### src/rtl/multicycle_main_control.sv
// Main control FSM of the multi-cycle MIPS CPU: sequences IF/ID/EX/MEM/WB,
// drives datapath enables, mux selects and ALUOp; waits on mem_ready.
// Ports: clk, reset (async, active-low), OpCode/Funct (from IR),
//   mem_ready (memory handshake); outputs are datapath controls + illegal.
// Optional: define MAIN_CTRL_ILLEGAL_TRAP_EN to trap undecoded opcodes in S_HALT.
module multicycle_main_control #(
    parameter logic [3:0] RESET_STATE = 4'd0
) (
    input  logic       clk,
    input  logic       reset,
    input  logic [5:0] OpCode,
    input  logic [5:0] Funct,
    input  logic       mem_ready,
    output logic       PCWrite,
    output logic       PCWriteCond,
    output logic       IorD,
    output logic       MemRead,
    output logic       MemWrite,
    output logic       IRWrite,
    output logic [1:0] MemtoReg,
    output logic [1:0] RegDst,
    output logic       RegWrite,
    output logic       ExtOp,
    output logic       LuiOp,
    output logic [1:0] ALUSrcA,
    output logic [1:0] ALUSrcB,
    output logic [3:0] ALUOp,
    output logic [1:0] PCSource,
    output logic       illegal
);

    localparam logic [5:0] OP_RTYPE = 6'h00;
    localparam logic [5:0] OP_J     = 6'h02;
    localparam logic [5:0] OP_JAL   = 6'h03;
    localparam logic [5:0] OP_BEQ   = 6'h04;
    localparam logic [5:0] OP_ADDI  = 6'h08;
    localparam logic [5:0] OP_ADDIU = 6'h09;
    localparam logic [5:0] OP_SLTI  = 6'h0a;
    localparam logic [5:0] OP_SLTIU = 6'h0b;
    localparam logic [5:0] OP_ANDI  = 6'h0c;
    localparam logic [5:0] OP_LUI   = 6'h0f;
    localparam logic [5:0] OP_LW    = 6'h23;
    localparam logic [5:0] OP_SW    = 6'h2b;

    localparam logic [5:0] F_SLL  = 6'h00;
    localparam logic [5:0] F_SRL  = 6'h02;
    localparam logic [5:0] F_SRA  = 6'h03;
    localparam logic [5:0] F_JR   = 6'h08;
    localparam logic [5:0] F_JALR = 6'h09;

    typedef enum logic [3:0] {
        S_IF   = 4'd0,
        S_ID   = 4'd1,
        S_EXR  = 4'd2,
        S_WBR  = 4'd3,
        S_EXI  = 4'd4,
        S_WBI  = 4'd5,
        S_ADDR = 4'd6,
        S_MEMR = 4'd7,
        S_WBL  = 4'd8,
        S_MEMW = 4'd9,
        S_BR   = 4'd10,
        S_J    = 4'd11,
        S_JR   = 4'd12
`ifdef MAIN_CTRL_ILLEGAL_TRAP_EN
        , S_HALT = 4'd13
`endif
    } state_e;

    state_e state_q, state_d;

    // Raw strobes; gated by reset so nothing writes while reset is held.
    logic pcw_c, pcwc_c, mwr_c, irw_c, rw_c;

`ifdef MAIN_CTRL_ILLEGAL_TRAP_EN
    function automatic logic funct_ok(input logic [5:0] f);
        case (f)
            6'h00, 6'h02, 6'h03, 6'h04, 6'h06, 6'h07,
            6'h20, 6'h21, 6'h22, 6'h23, 6'h24, 6'h25,
            6'h26, 6'h27, 6'h2a, 6'h2b: funct_ok = 1'b1;
            default:                    funct_ok = 1'b0;
        endcase
    endfunction
`endif

    always_ff @(posedge clk or negedge reset) begin
        if (!reset) begin
            state_q <= state_e'(RESET_STATE);
        end else begin
            state_q <= state_d;
        end
    end

    always_comb begin
        state_d  = state_q;
        pcw_c    = 1'b0;
        pcwc_c   = 1'b0;
        mwr_c    = 1'b0;
        irw_c    = 1'b0;
        rw_c     = 1'b0;
        IorD     = 1'b0;
        MemRead  = 1'b0;
        MemtoReg = 2'b00;
        RegDst   = 2'b00;
        ExtOp    = 1'b1;
        LuiOp    = 1'b0;
        ALUSrcA  = 2'b00;
        ALUSrcB  = 2'b00;
        ALUOp    = 4'b0000;
        PCSource = 2'b00;
        case (state_q)
            S_IF: begin
                MemRead = 1'b1;
                ALUSrcB = 2'b01;
                irw_c   = mem_ready;
                pcw_c   = mem_ready;
                if (mem_ready) state_d = S_ID;
            end
            S_ID: begin
                // Precompute branch target into ALUOut
                ALUSrcB = 2'b11;
                case (OpCode)
                    OP_RTYPE: begin
                        if (Funct == F_JR || Funct == F_JALR) begin
                            state_d = S_JR;
                        end else begin
`ifdef MAIN_CTRL_ILLEGAL_TRAP_EN
                            state_d = funct_ok(Funct) ? S_EXR : S_HALT;
`else
                            state_d = S_EXR;
`endif
                        end
                    end
                    OP_LW, OP_SW:   state_d = S_ADDR;
                    OP_BEQ:         state_d = S_BR;
                    OP_J, OP_JAL:   state_d = S_J;
                    OP_LUI, OP_ADDI, OP_ADDIU,
                    OP_ANDI, OP_SLTI, OP_SLTIU: state_d = S_EXI;
`ifdef MAIN_CTRL_ILLEGAL_TRAP_EN
                    default:        state_d = S_HALT;
`else
                    default:        state_d = S_IF;
`endif
                endcase
            end
            S_EXR: begin
                ALUSrcA = (Funct == F_SLL || Funct == F_SRL ||
                           Funct == F_SRA) ? 2'b10 : 2'b01;
                ALUOp   = 4'b0011;
                state_d = S_WBR;
            end
            S_WBR: begin
                RegDst  = 2'b01;
                rw_c    = 1'b1;
                state_d = S_IF;
            end
            S_EXI: begin
                ALUSrcA = 2'b01;
                ALUSrcB = 2'b10;
                ExtOp   = (OpCode != OP_ANDI);
                LuiOp   = (OpCode == OP_LUI);
                case (OpCode)
                    OP_ADDI, OP_LUI: ALUOp = 4'b0100;
                    OP_ANDI:         ALUOp = 4'b0110;
                    OP_SLTI:         ALUOp = 4'b0101;
                    OP_SLTIU:        ALUOp = 4'b0001;
                    default:         ALUOp = 4'b0000;
                endcase
                state_d = S_WBI;
            end
            S_WBI: begin
                // IR is stable, so extension controls stay as in S_EXI
                ExtOp   = (OpCode != OP_ANDI);
                LuiOp   = (OpCode == OP_LUI);
                rw_c    = 1'b1;
                state_d = S_IF;
            end
            S_ADDR: begin
                ALUSrcA = 2'b01;
                ALUSrcB = 2'b10;
                ALUOp   = 4'b0100;
                state_d = (OpCode == OP_SW) ? S_MEMW : S_MEMR;
            end
            S_MEMR: begin
                MemRead = 1'b1;
                IorD    = 1'b1;
                if (mem_ready) state_d = S_WBL;
            end
            S_WBL: begin
                MemtoReg = 2'b01;
                rw_c     = 1'b1;
                state_d  = S_IF;
            end
            S_MEMW: begin
                // Write commits only in the completing cycle
                mwr_c = mem_ready;
                IorD  = 1'b1;
                if (mem_ready) state_d = S_IF;
            end
            S_BR: begin
                ALUSrcA  = 2'b01;
                ALUOp    = 4'b0010;
                pcwc_c   = 1'b1;
                PCSource = 2'b01;
                state_d  = S_IF;
            end
            S_J: begin
                pcw_c    = 1'b1;
                PCSource = 2'b10;
                if (OpCode == OP_JAL) begin
                    rw_c     = 1'b1;
                    RegDst   = 2'b10;
                    MemtoReg = 2'b10;
                end
                state_d = S_IF;
            end
            S_JR: begin
                pcw_c    = 1'b1;
                PCSource = 2'b11;
                if (Funct == F_JALR) begin
                    rw_c     = 1'b1;
                    RegDst   = 2'b01;
                    MemtoReg = 2'b10;
                end
                state_d = S_IF;
            end
`ifdef MAIN_CTRL_ILLEGAL_TRAP_EN
            S_HALT: state_d = S_HALT;
`endif
            default: state_d = S_IF;
        endcase
    end

    assign PCWrite     = pcw_c & reset;
    assign PCWriteCond = pcwc_c & reset;
    assign MemWrite    = mwr_c & reset;
    assign IRWrite     = irw_c & reset;
    assign RegWrite    = rw_c & reset;

`ifdef MAIN_CTRL_ILLEGAL_TRAP_EN
    assign illegal = (state_q == S_HALT);
`else
    assign illegal = 1'b0;
`endif

endmodule

### config.mk
export PLATFORM = asap7
export DESIGN_NAME = multicycle_main_control
export DESIGN_NICKNAME = d
export VERILOG_FILES = /design/src/rtl/multicycle_main_control.sv
export SDC_FILE = /design/constraint.sdc
export NUM_CORES = 1
export LEC_CHECK = 0
export ABC_CLOCK_PERIOD_IN_PS = 249
export BUFFER_PORTS_ARGS = -buffer_cell BUFx2_ASAP7_75t_R
export CORE_MARGIN = 1
export CORE_UTILIZATION = 25
export CORNER = TC
export CTS_CLUSTER_DIAMETER = 25
export DETAILED_ROUTE_END_ITERATION = 12
export PLACE_DENSITY_LB_ADDON = 0.05
export SLEW_MARGIN = 20
export SYNTH_ARGS = -nofsm -noshare
export SYNTH_HDL_FRONTEND = slang
export SYNTH_SLANG_ARGS = --single-unit
### constraint.sdc
# times in ps, capacitances in fF
create_clock -name clk -period 249 [get_ports clk]
set_clock_uncertainty 20 [all_clocks]
set_input_delay 24.9 -clock clk [delete_from_list [all_inputs] [get_ports clk]]
set_output_delay 24.9 -clock clk [all_outputs]
set_load 10 [all_outputs]
==> run summary, run 1 <==
Slew @ Worst Pin: 59.9 ps
Max cap viols: 0
Area fraction of the dominant cell type after synthesis: 0.124
Data arrival, critical path: 253 ps
GRT Total Usage: 0.0618
I/O Buffers: 36
Violated checks: negative setup slack
Crit Path Class: reg -> out
Final Hold Vio Count: 0
Wl on M2: 152 um
Asr flop ratio synth: 1.00
Most numerous cell in the Yosys netlist: OR3x1
Routed wl M4: 36 um
Fin. max-slew vios: 0
Largest regs: state_q (4)
Worst r2r src: state_q[2]
Most flop-heavy register: state_q
RSZ-0062 raised after global routing: yes
Starting Density: 0.261
Core area: 46.7 sq um
Nets: 216
Ratio of cells with drive above 1 in the final layout: 0.623
Outcome: finished, violations left
FF-to-FF setup slack: -39 ps
Total CTS buffers: 3
Largest net degree at the start of global routing: 13
Fin worst setup slack: -49.0 ps
GR Overflow Total: 0
Max Root-Sink Buffers: 2
M3 wire length: 198 um
Synth area leaders: DFFASRHQNx1, OR3x1, AND2x2, AND3x1, AO21x1
R2R cell count: 7
WL per Instance: 1.60 um
Area Growth Syn to Fin: 89.8%
Total wire length: 398 um
Synth unique cells: 30
Setup violations, final: 25
Diode count: 0
Vias in the first global route: 1375
Core Util, Final: 0.496
Post-Synthesis Cells: 122
CTS tree: built
Average size of a mapped cell: 0.0999 sq um
Critical path endpoint category: output port
Leakage: 0.0263 uW
Critical Path Start Type: flip-flop
Final period utilization: 1.20
Register area share after synthesis: 0.124
Post-DRT Antenna Nets: 0
Placed Cells: 235
Yosys warns: 1
GPL Wtd Cong: 0.513
Vias per cell: 5.64
Max VDD drop: 3.49 mV
Die H: 8.98 um
Post-synth top flop: DFFASRHQNx1
Max FFs per register: 4
Worst-path fanout max: 9
Clk Latency, worst-skew pair: 34 ps
Initial DRT Pass Iterations: 2
Clk root buf: BUFx2
Hold Crit Class: in -> async
Biggest area consumer among synthesized cells: DFFASRHQNx1
DP HPWL: 331 um
Fmax: 3.36 GHz
Die width: 8.98 um
H-tree levels: 1
Fill cells: 279
Fin crit period: 298 ps
Critical Path RT: 204 ps
R2R Path End: state_q[2]
Clk slew on worst S/H paths: 10 ps
Synth top cells by count: OR3x1, AND2x2, AND3x1
Starting DRT DRC Count: 12
Yosys reg bits: 4
First-pass GRT wire length: 632 um
IO Pins: 39
Fin cells: 249
Setup_tns: -807 ps
Clk sink count: 4
PwrDens: 24300 nW/um^2
Relative slew slack: 0.813
# DRC: 0
Placement Rows: 25
Die area: 80.7 sq um
Post-Syn Area: 12.2 sq um
Via Count: 1405
[metal layers]
| layer | up-vias | part of all wire | GRT usage |
|---|---|---|---|
| M6 | 0 | 0 | 0 |
| M1 | 578 | - | - |
| M7 | - | 0 | 0 |
| M2 | 752 | 0.38 | 0.123 |
| M3 | 62 | 0.50 | 0.136 |
| M4 | 13 | 0.090 | 0.0210 |
| M5 | 0 | 0.025 | 0.0154 |
[final cells by class]
cell class,instances,area (sq um),share of cell area
Tap cell,50,1.46,0.0630
Multi-Input combinational cell,94,10.4,0.449
Clock buffer,3,0.219,0.00945
Sequential cell,4,1.52,0.0655
Timing Repair Buffer,78,8.51,0.368
Inverter,14,0.773,0.0334
Tie cell,6,0.262,0.0113
[worst max-delay path, cell delays in order, from the launching register on]
cell         delay, ps
DFFASRHQNx1         58
BUFx6f              27
INVx5               12
AND2x4              20
AND4x1              32
AO21x2              22
OA21x2              23
BUFx6f              22
[cell families (layout without fill, tap and decap cells)]
family | Yosys count | in the layout | synth area share
buf+inv | 22 | 95 | 0.111
simple gates | 65 | 65 | 0.493
flops | 4 | 4 | 0.124
other cells | 2 | 6 | 0.00718
compound gates | 27 | 27 | 0.238
xor+xnor | 2 | 2 | 0.0263
[worst max path at each step]
stage / startpoint / endpoint / slack (ps) / cells after the start
global route: state_q[0] / RegWrite / -57 / 6
finish: state_q[3] / RegWrite / -49 / 7
CTS: state_q[0] / MemRead / -49 / 6
floorplan: state_q[3] / RegWrite / -41 / 5
detailed placement: state_q[0] / RegWrite / -30 / 6
global placement: state_q[0] / RegWrite / -31 / 6
[layout by cell type, fill, tap and decap left out, types with 2 or more instances in the layout]
master and n:
OA21x2 7, AOI21x1 4, INVx1 9, INVx2 3, AND2x2 8, BUFx3 28, AND3x1 11, OR2x2 3
OR4x1 3, NOR2x1 6, TIEHIx1 4, DFFASRHQNx1 4, INVx5 2, NAND2x2 2, AND4x1 3, AO21x2 4
TIELOx1 2, OA211x2 2, BUFx4f 2, BUFx6f 32, BUFx2 19, AO21x1 6, AND2x4 4, OR3x1 14
OAI22x1 2, NAND2x1 4, AND5x2 4
[report_power, final]
group / total [uW] / leakage [uW] / internal [uW] / switching [uW]
registers: 37.0 / 0.000653 / 29.0 / 8.01
clock network: 19.1 / 0.000205 / 12.1 / 7.02
logic: 507 / 0.0254 / 251 / 256
total: 563 / 0.0263 / 292 / 271
[per-stage QoR]
step	hold slack [ps]	setup slack (ps)	power (uW)	cell area (sq um)
2_1_floorplan	-16.3	-40.7	317	12.8
3_3_place_gp	5.63	-31.3	446	19.3
3_5_place_dp	6.03	-29.8	443	19.3
4_1_cts	6.88	-49.1	553	22.8
5_1_grt	8.56	-56.5	580	23.1
6_report	6.15	-49.0	563	23.1
[what timing repair did]
item | CTS | global route
hold buffers | 2 | 0
pin swaps | 14 | 7
cloned | 0 | 0
setup endpoints to repair | 25 | 25
setup buffers | 8 | 3
gates resized for setup | 77 | 3
endpoints found under the hold margin | 4 | 0
Power figures use the tool's default switching activity.
==> run 2, diff against run 1 <==
CORE_UTILIZATION = 45   (was 25)
CTS_BUF_LIST = BUFx8_ASAP7_75t_R   (was default)
TNS_END_PERCENT = 50   (was default)
==> run summary, run 2 (synthesis results as in run 1) <==
Outcome: finished, violations left (unchanged)
Violated checks: negative setup slack (unchanged)
Routed wl M4: 73 um (was 36 um)
Pre-CTS setup slack: -23.8 ps (was -29.8 ps)
RSZ-0062 raised after global routing: yes (unchanged)
Data arrival, critical path: 267 ps (was 253 ps)
Starting Density: 0.489 (was 0.261)
Clk root buf: BUFx8 (was BUFx2)
Die area: 51.9 sq um (was 80.7 sq um)
Fin worst setup slack: -62.5 ps (was -49.0 ps)
Die width: 7.20 um (was 8.98 um)
# DRC: 0 (unchanged)
Initial DRT Pass Iterations: 4 (was 2)
Post-DRT Antenna Nets: 0 (unchanged)
Most flop-heavy register: state_q (unchanged)
Clk slew on worst S/H paths: 9 ps (was 10 ps)
Hold Crit Class: in -> async (unchanged)
Final hold slack: 16.0 ps (was 6.15 ps)
Area Growth Syn to Fin: 92.2% (was 89.8%)
GRT Total Usage: 0.117 (was 0.0618)
Max Root-Sink Buffers: 2 (unchanged)
Worst-path fanout max: 5 (was 9)
Most frequent cells in the layout: BUFx6f, BUFx3, BUFx2 (unchanged)
Vias per cell: 6.87 (was 5.64)
Commonest non-fill, non-tap cell in the layout: BUFx6f (unchanged)
Worst r2r src: state_q[3] (was state_q[2])
Max FFs per register: 4 (unchanged)
Critical Path Start Type: flip-flop (unchanged)
Final period utilization: 1.25 (was 1.20)
Placement Rows: 18 (was 25)
Critical path endpoint category: output port (unchanged)
Fmax: 3.21 GHz (was 3.36 GHz)
CTS tree: built (unchanged)
H-tree levels: 1 (unchanged)
GR Overflow Total: 0 (unchanged)
Starting DRT DRC Count: 19 (was 12)
GPL Wtd Cong: 0.491 (was 0.513)
Nets: 223 (was 216)
DP HPWL: 286 um (was 331 um)
First-pass GRT wire length: 768 um (was 632 um)
FF-to-FF setup slack: -44 ps (was -39 ps)
Vias in the first global route: 1561 (was 1375)
Diode count: 0 (unchanged)
Relative slew slack: 0.786 (was 0.813)
Core area: 24.9 sq um (was 46.7 sq um)
Crit Path Class: reg -> out (unchanged)
Max VDD drop: 22.4 mV (was 3.49 mV)
Total wire length: 532 um (was 398 um)
Max cap viols: 0 (unchanged)
Final Hold Vio Count: 0 (unchanged)
Leakage: 0.0279 uW (was 0.0263 uW)
Setup violations, final: 26 (was 25)
Wl on M2: 153 um (was 152 um)
Via Count: 1662 (was 1405)
Total CTS buffers: 3 (unchanged)
R2R Path End: state_q[2] (unchanged)
Setup_tns: -1033 ps (was -807 ps)
Fin crit period: 311 ps (was 298 ps)
Critical Path Source: state_q[2] (was state_q[3])
Clk sink count: 4 (unchanged)
Die H: 7.20 um (was 8.98 um)
Core Util, Final: 0.940 (was 0.496)
Clk Latency, worst-skew pair: 41 ps (was 34 ps)
Largest net degree at the start of global routing: 11 (was 13)
Setup crit end: RegWrite (unchanged)
Slew @ Worst Pin: 68.5 ps (was 59.9 ps)
I/O Buffers: 36 (unchanged)
Tot Pwr: 630 uW (was 563 uW)
PwrDens: 26900 nW/um^2 (was 24300 nW/um^2)
IO Pins: 39 (unchanged)
Largest regs: state_q (4) (unchanged)
M3 wire length: 279 um (was 198 um)
Critical Path RT: 204 ps (about the same)
R2R cell count: 7 (unchanged)
Fin. max-slew vios: 0 (unchanged)
WL per Instance: 2.20 um (was 1.60 um)
Ratio of cells with drive above 1 in the final layout: 0.617 (was 0.623)
## run 2: cell count changes in the layout (fill, tap and decap cells not counted), sizes merged
| cell | previous run | this run |
|---|---|---|
| BUF | 81 | 88 |
## run 2: how the worst min path moves through the flow
stage | start | end | slack (ps) | cells after the start
floorplan | reset | state_q[0] | -16 | 0
global placement | reset | state_q[1] | 5 | 1
detailed placement | reset | state_q[1] | 5 | 1
CTS | reset | state_q[1] | 14 | 4
global route | Funct[1] | state_q[2] | 19 | 4
finish | reset | state_q[2] | 16 | 4
## run 2: repair_timing
item	CTS	global route
pin swaps	11	10
resized for setup	80	8
hold buffers	3	0
setup buffers	7	3
setup endpoints to repair	26	26
endpoints found under the hold margin	4	0
## run 2: final cells by class
class                   instances  area (sq um)
inverters                      14         0.773
tie cells                       6         0.262
fillers                        74          1.50
multi-input cells              94          10.1
flip-flops and latches          4          1.52
well taps                      36          1.05
repair buffers                 85          9.21
clock buffers                   3         0.525
## run 2: worst max-delay path: stages, from the launching register on
cell         delay [ps]
DFFASRHQNx1          70
INVx2                24
AND2x4               25
AND4x1               36
AO21x2               23
OA21x2               23
BUFx6f               22
## run 2: per-stage QoR
stage	std cells	area (sq um)
final	242	23.4
after global routing	242	23.4
after CTS	239	22.9
after detailed placement	226	19.2
after global placement	226	19.2
after floorplan	126	12.8
## run 2: power breakdown
part | leakage (uW) | total (uW) | internal, uW | switching, uW
clock network | 0.000716 | 50.8 | 40.5 | 10.3
registers | 0.000653 | 34.4 | 29.0 | 5.41
logic | 0.0266 | 544 | 267 | 277
## run 2: layer usage
layer,vias up,track usage,share of wire
M6,0,0,0
M1,592,-,-
M3,185,0.272,0.52
M5,0,0.0310,0.047
M2,861,0.229,0.29
M4,24,0.0311,0.14
M7,-,0,0
==> run 3, diff against run 2 <==
ABC_CLOCK_PERIOD_IN_PS = 330   (was 249)
clock period = 330 ps   (was 249 ps; I/O delays follow)
==> run summary, run 3 (synthesis results as in run 1) <==
Outcome: complete, no violations (was finished, violations left)
Fill cells: 157 (was 74)
CP Buf/Inv Count: 3 (was 2)
Vias in the first global route: 1176 (was 1561)
Total wire length: 307 um (was 532 um)
Max FFs per register: 4 (unchanged)
Most flop-heavy register: state_q (unchanged)
Die area: 51.9 sq um (unchanged)
Die width: 7.20 um (unchanged)
Total CTS buffers: 3 (unchanged)
Final Hold Vio Count: 0 (unchanged)
WL per Instance: 1.48 um (was 2.20 um)
Starting DRT DRC Count: 32 (was 19)
First-pass GRT wire length: 496 um (was 768 um)
Cell family with most CP delay: flip-flops (unchanged)
Setup_tns: 0 ps (was -1033 ps)
Critical Path RT: 277 ps (was 204 ps)
Initial DRT Pass Iterations: 2 (was 4)
Data arrival, critical path: 269 ps (was 267 ps)
Most frequent cells in the layout: BUFx2, OR3x1, AND3x1 (was BUFx6f, BUFx3, BUFx2)
Diode count: 0 (unchanged)
Fmax: 3.10 GHz
R2R Path End: state_q[2] (unchanged)
Area Growth Syn to Fin: 43.7% (was 92.2%)
# DRC: 0 (unchanged)
Core area: 24.9 sq um (unchanged)
Critical Path Source: state_q[3] (was state_q[2])
Ratio of cells with drive above 1 in the final layout: 0.497 (was 0.617)
Max cap viols: 0 (unchanged)
PwrDens: 19400 nW/um^2 (was 26900 nW/um^2)
H-tree levels: 1 (unchanged)
Final period utilization: 0.977
Largest net degree at the start of global routing: 16 (was 11)
Relative slew slack: 0.798 (was 0.786)
Max Root-Sink Buffers: 2 (unchanged)
Vias per cell: 6.35 (was 6.87)
RSZ-0062 raised after global routing: no (was yes)
Nets: 188 (was 223)
Slew @ Worst Pin: 64.5 ps (was 68.5 ps)
Setup violations, final: 0 (was 26)
Clk root buf: BUFx8 (unchanged)
Clk Latency, worst-skew pair: 41 ps (about the same)
Fin. max-slew vios: 0 (unchanged)
IO Pins: 39 (unchanged)
DP HPWL: 249 um (was 286 um)
R2R cell count: 6 (was 7)
Via Count: 1314 (was 1662)
Clk sink count: 4 (unchanged)
Critical Path Max Stage Delay: 61 ps (was 70 ps)
Placement Rows: 18 (unchanged)
Critical Path Start Type: flip-flop (unchanged)
Hold Crit Class: in -> async (unchanged)
Worst r2r src: state_q[2] (was state_q[3])
GRT Total Usage: 0.0742 (was 0.117)
Fin worst setup slack: 7.67 ps (was -62.5 ps)
Die H: 7.20 um (unchanged)
Leakage: 0.0165 uW (was 0.0279 uW)
Clk slew on worst S/H paths: 9 ps (about the same)
GR Overflow Total: 0 (unchanged)
Critical-path cell list: BUFx3, INVx4, AND2x2, AND4x1, AO21x1, OA21x2, BUFx6f (was INVx2, AND2x4, AND4x1, AO21x2, OA21x2, BUFx6f)
Largest regs: state_q (4) (unchanged)
Starting Density: 0.489 (unchanged)
Max VDD drop: 11.1 mV (was 22.4 mV)
FF-to-FF setup slack: 45 ps (was -44 ps)
I/O Buffers: 36 (unchanged)
Critical path endpoint category: output port (unchanged)
Fin crit period: 322 ps
Worst-path fanout max: 9 (was 5)
Post-DRT Antenna Nets: 0 (unchanged)
Commonest non-fill, non-tap cell in the layout: BUFx2 (was BUFx6f)
GPL Wtd Cong: 0.483 (was 0.491)
Max stage delay cell, worst path: DFFASRHQNx1 (unchanged)
Crit Path Class: reg -> out (unchanged)
Pre-CTS setup slack: 27.5 ps (was -23.8 ps)
CTS tree: built (unchanged)
==> run 3: changes by cell type in the layout (fill, tap and decap cells not counted), sizes merged <==
cell / delta
BUF: -35
==> run 3: worst max path at each step <==
stage,cells after the start,slack (ps),to
global route,5,2,PCWrite
floorplan,5,0.4,RegWrite
CTS,6,3,RegWrite
global placement,6,32,RegWrite
detailed placement,6,28,RegWrite
finish,7,8,RegWrite
==> run 3: timing repair <==
item / 4_1_cts / 5_1_grt
endpoints found under the hold margin: 4 / 0
endpoints found under the setup margin: 4 / 3
hold buffers: 2 / 0
setup buffers: 3 / 5
gates resized for setup: 5 / 6
==> run 3: per-stage QoR <==
step / hold WS (ps) / total power (uW) / instance area [sq um] / instances / util
3_3_place_gp: 12.2 / 273 / 15.7 / 194 / 0.632
3_5_place_dp: 12.7 / 274 / 15.7 / 194 / 0.632
2_1_floorplan: -8.16 / 234 / 12.4 / 126 / -
6_report: 5.91 / 340 / 17.5 / 207 / 0.702
4_1_cts: 5.49 / 324 / 16.9 / 202 / 0.676
5_1_grt: 7.64 / 351 / 17.5 / 207 / 0.702
==> run 3: layout make-up <==
| cell class | count | area, sq um | share of cell area |
|---|---|---|---|
| Clock buffer | 3 | 0.525 | 0.0300 |
| Timing Repair Buffer | 50 | 4.16 | 0.237 |
| Tie cell | 6 | 0.262 | 0.0150 |
| Sequential cell | 4 | 1.52 | 0.0866 |
| Inverter | 14 | 0.700 | 0.0400 |
| Tap cell | 36 | 1.05 | 0.0599 |
| Multi-Input combinational cell | 94 | 9.30 | 0.531 |
==> run 3: metal layers <==
| metal | vias up | routed length (um) | GRT usage |
|---|---|---|---|
| M6 | 0 | 0 | 0 |
| M2 | 693 | 102 | 0.145 |
| M5 | 0 | 9 | 0.0243 |
| M3 | 84 | 155 | 0.152 |
| M1 | 522 | - | - |
| M7 | - | 0 | 0 |
| M4 | 15 | 40 | 0.0418 |
==> run 3: where the power goes <==
group	switching [uW]	internal [uW]	total (uW)
combinational	167	109	277
clock	6.97	30.5	37.5
sequential	4.35	21.9	26.2
==> run 3: worst register-to-register path: stages, from the launching register on <==
cell and delay [ps]:
DFFASRHQNx1 66, INVx2 23, BUFx3 25, OR4x2 52, OR4x1 44, OAI22x1 15
OA21x2 25
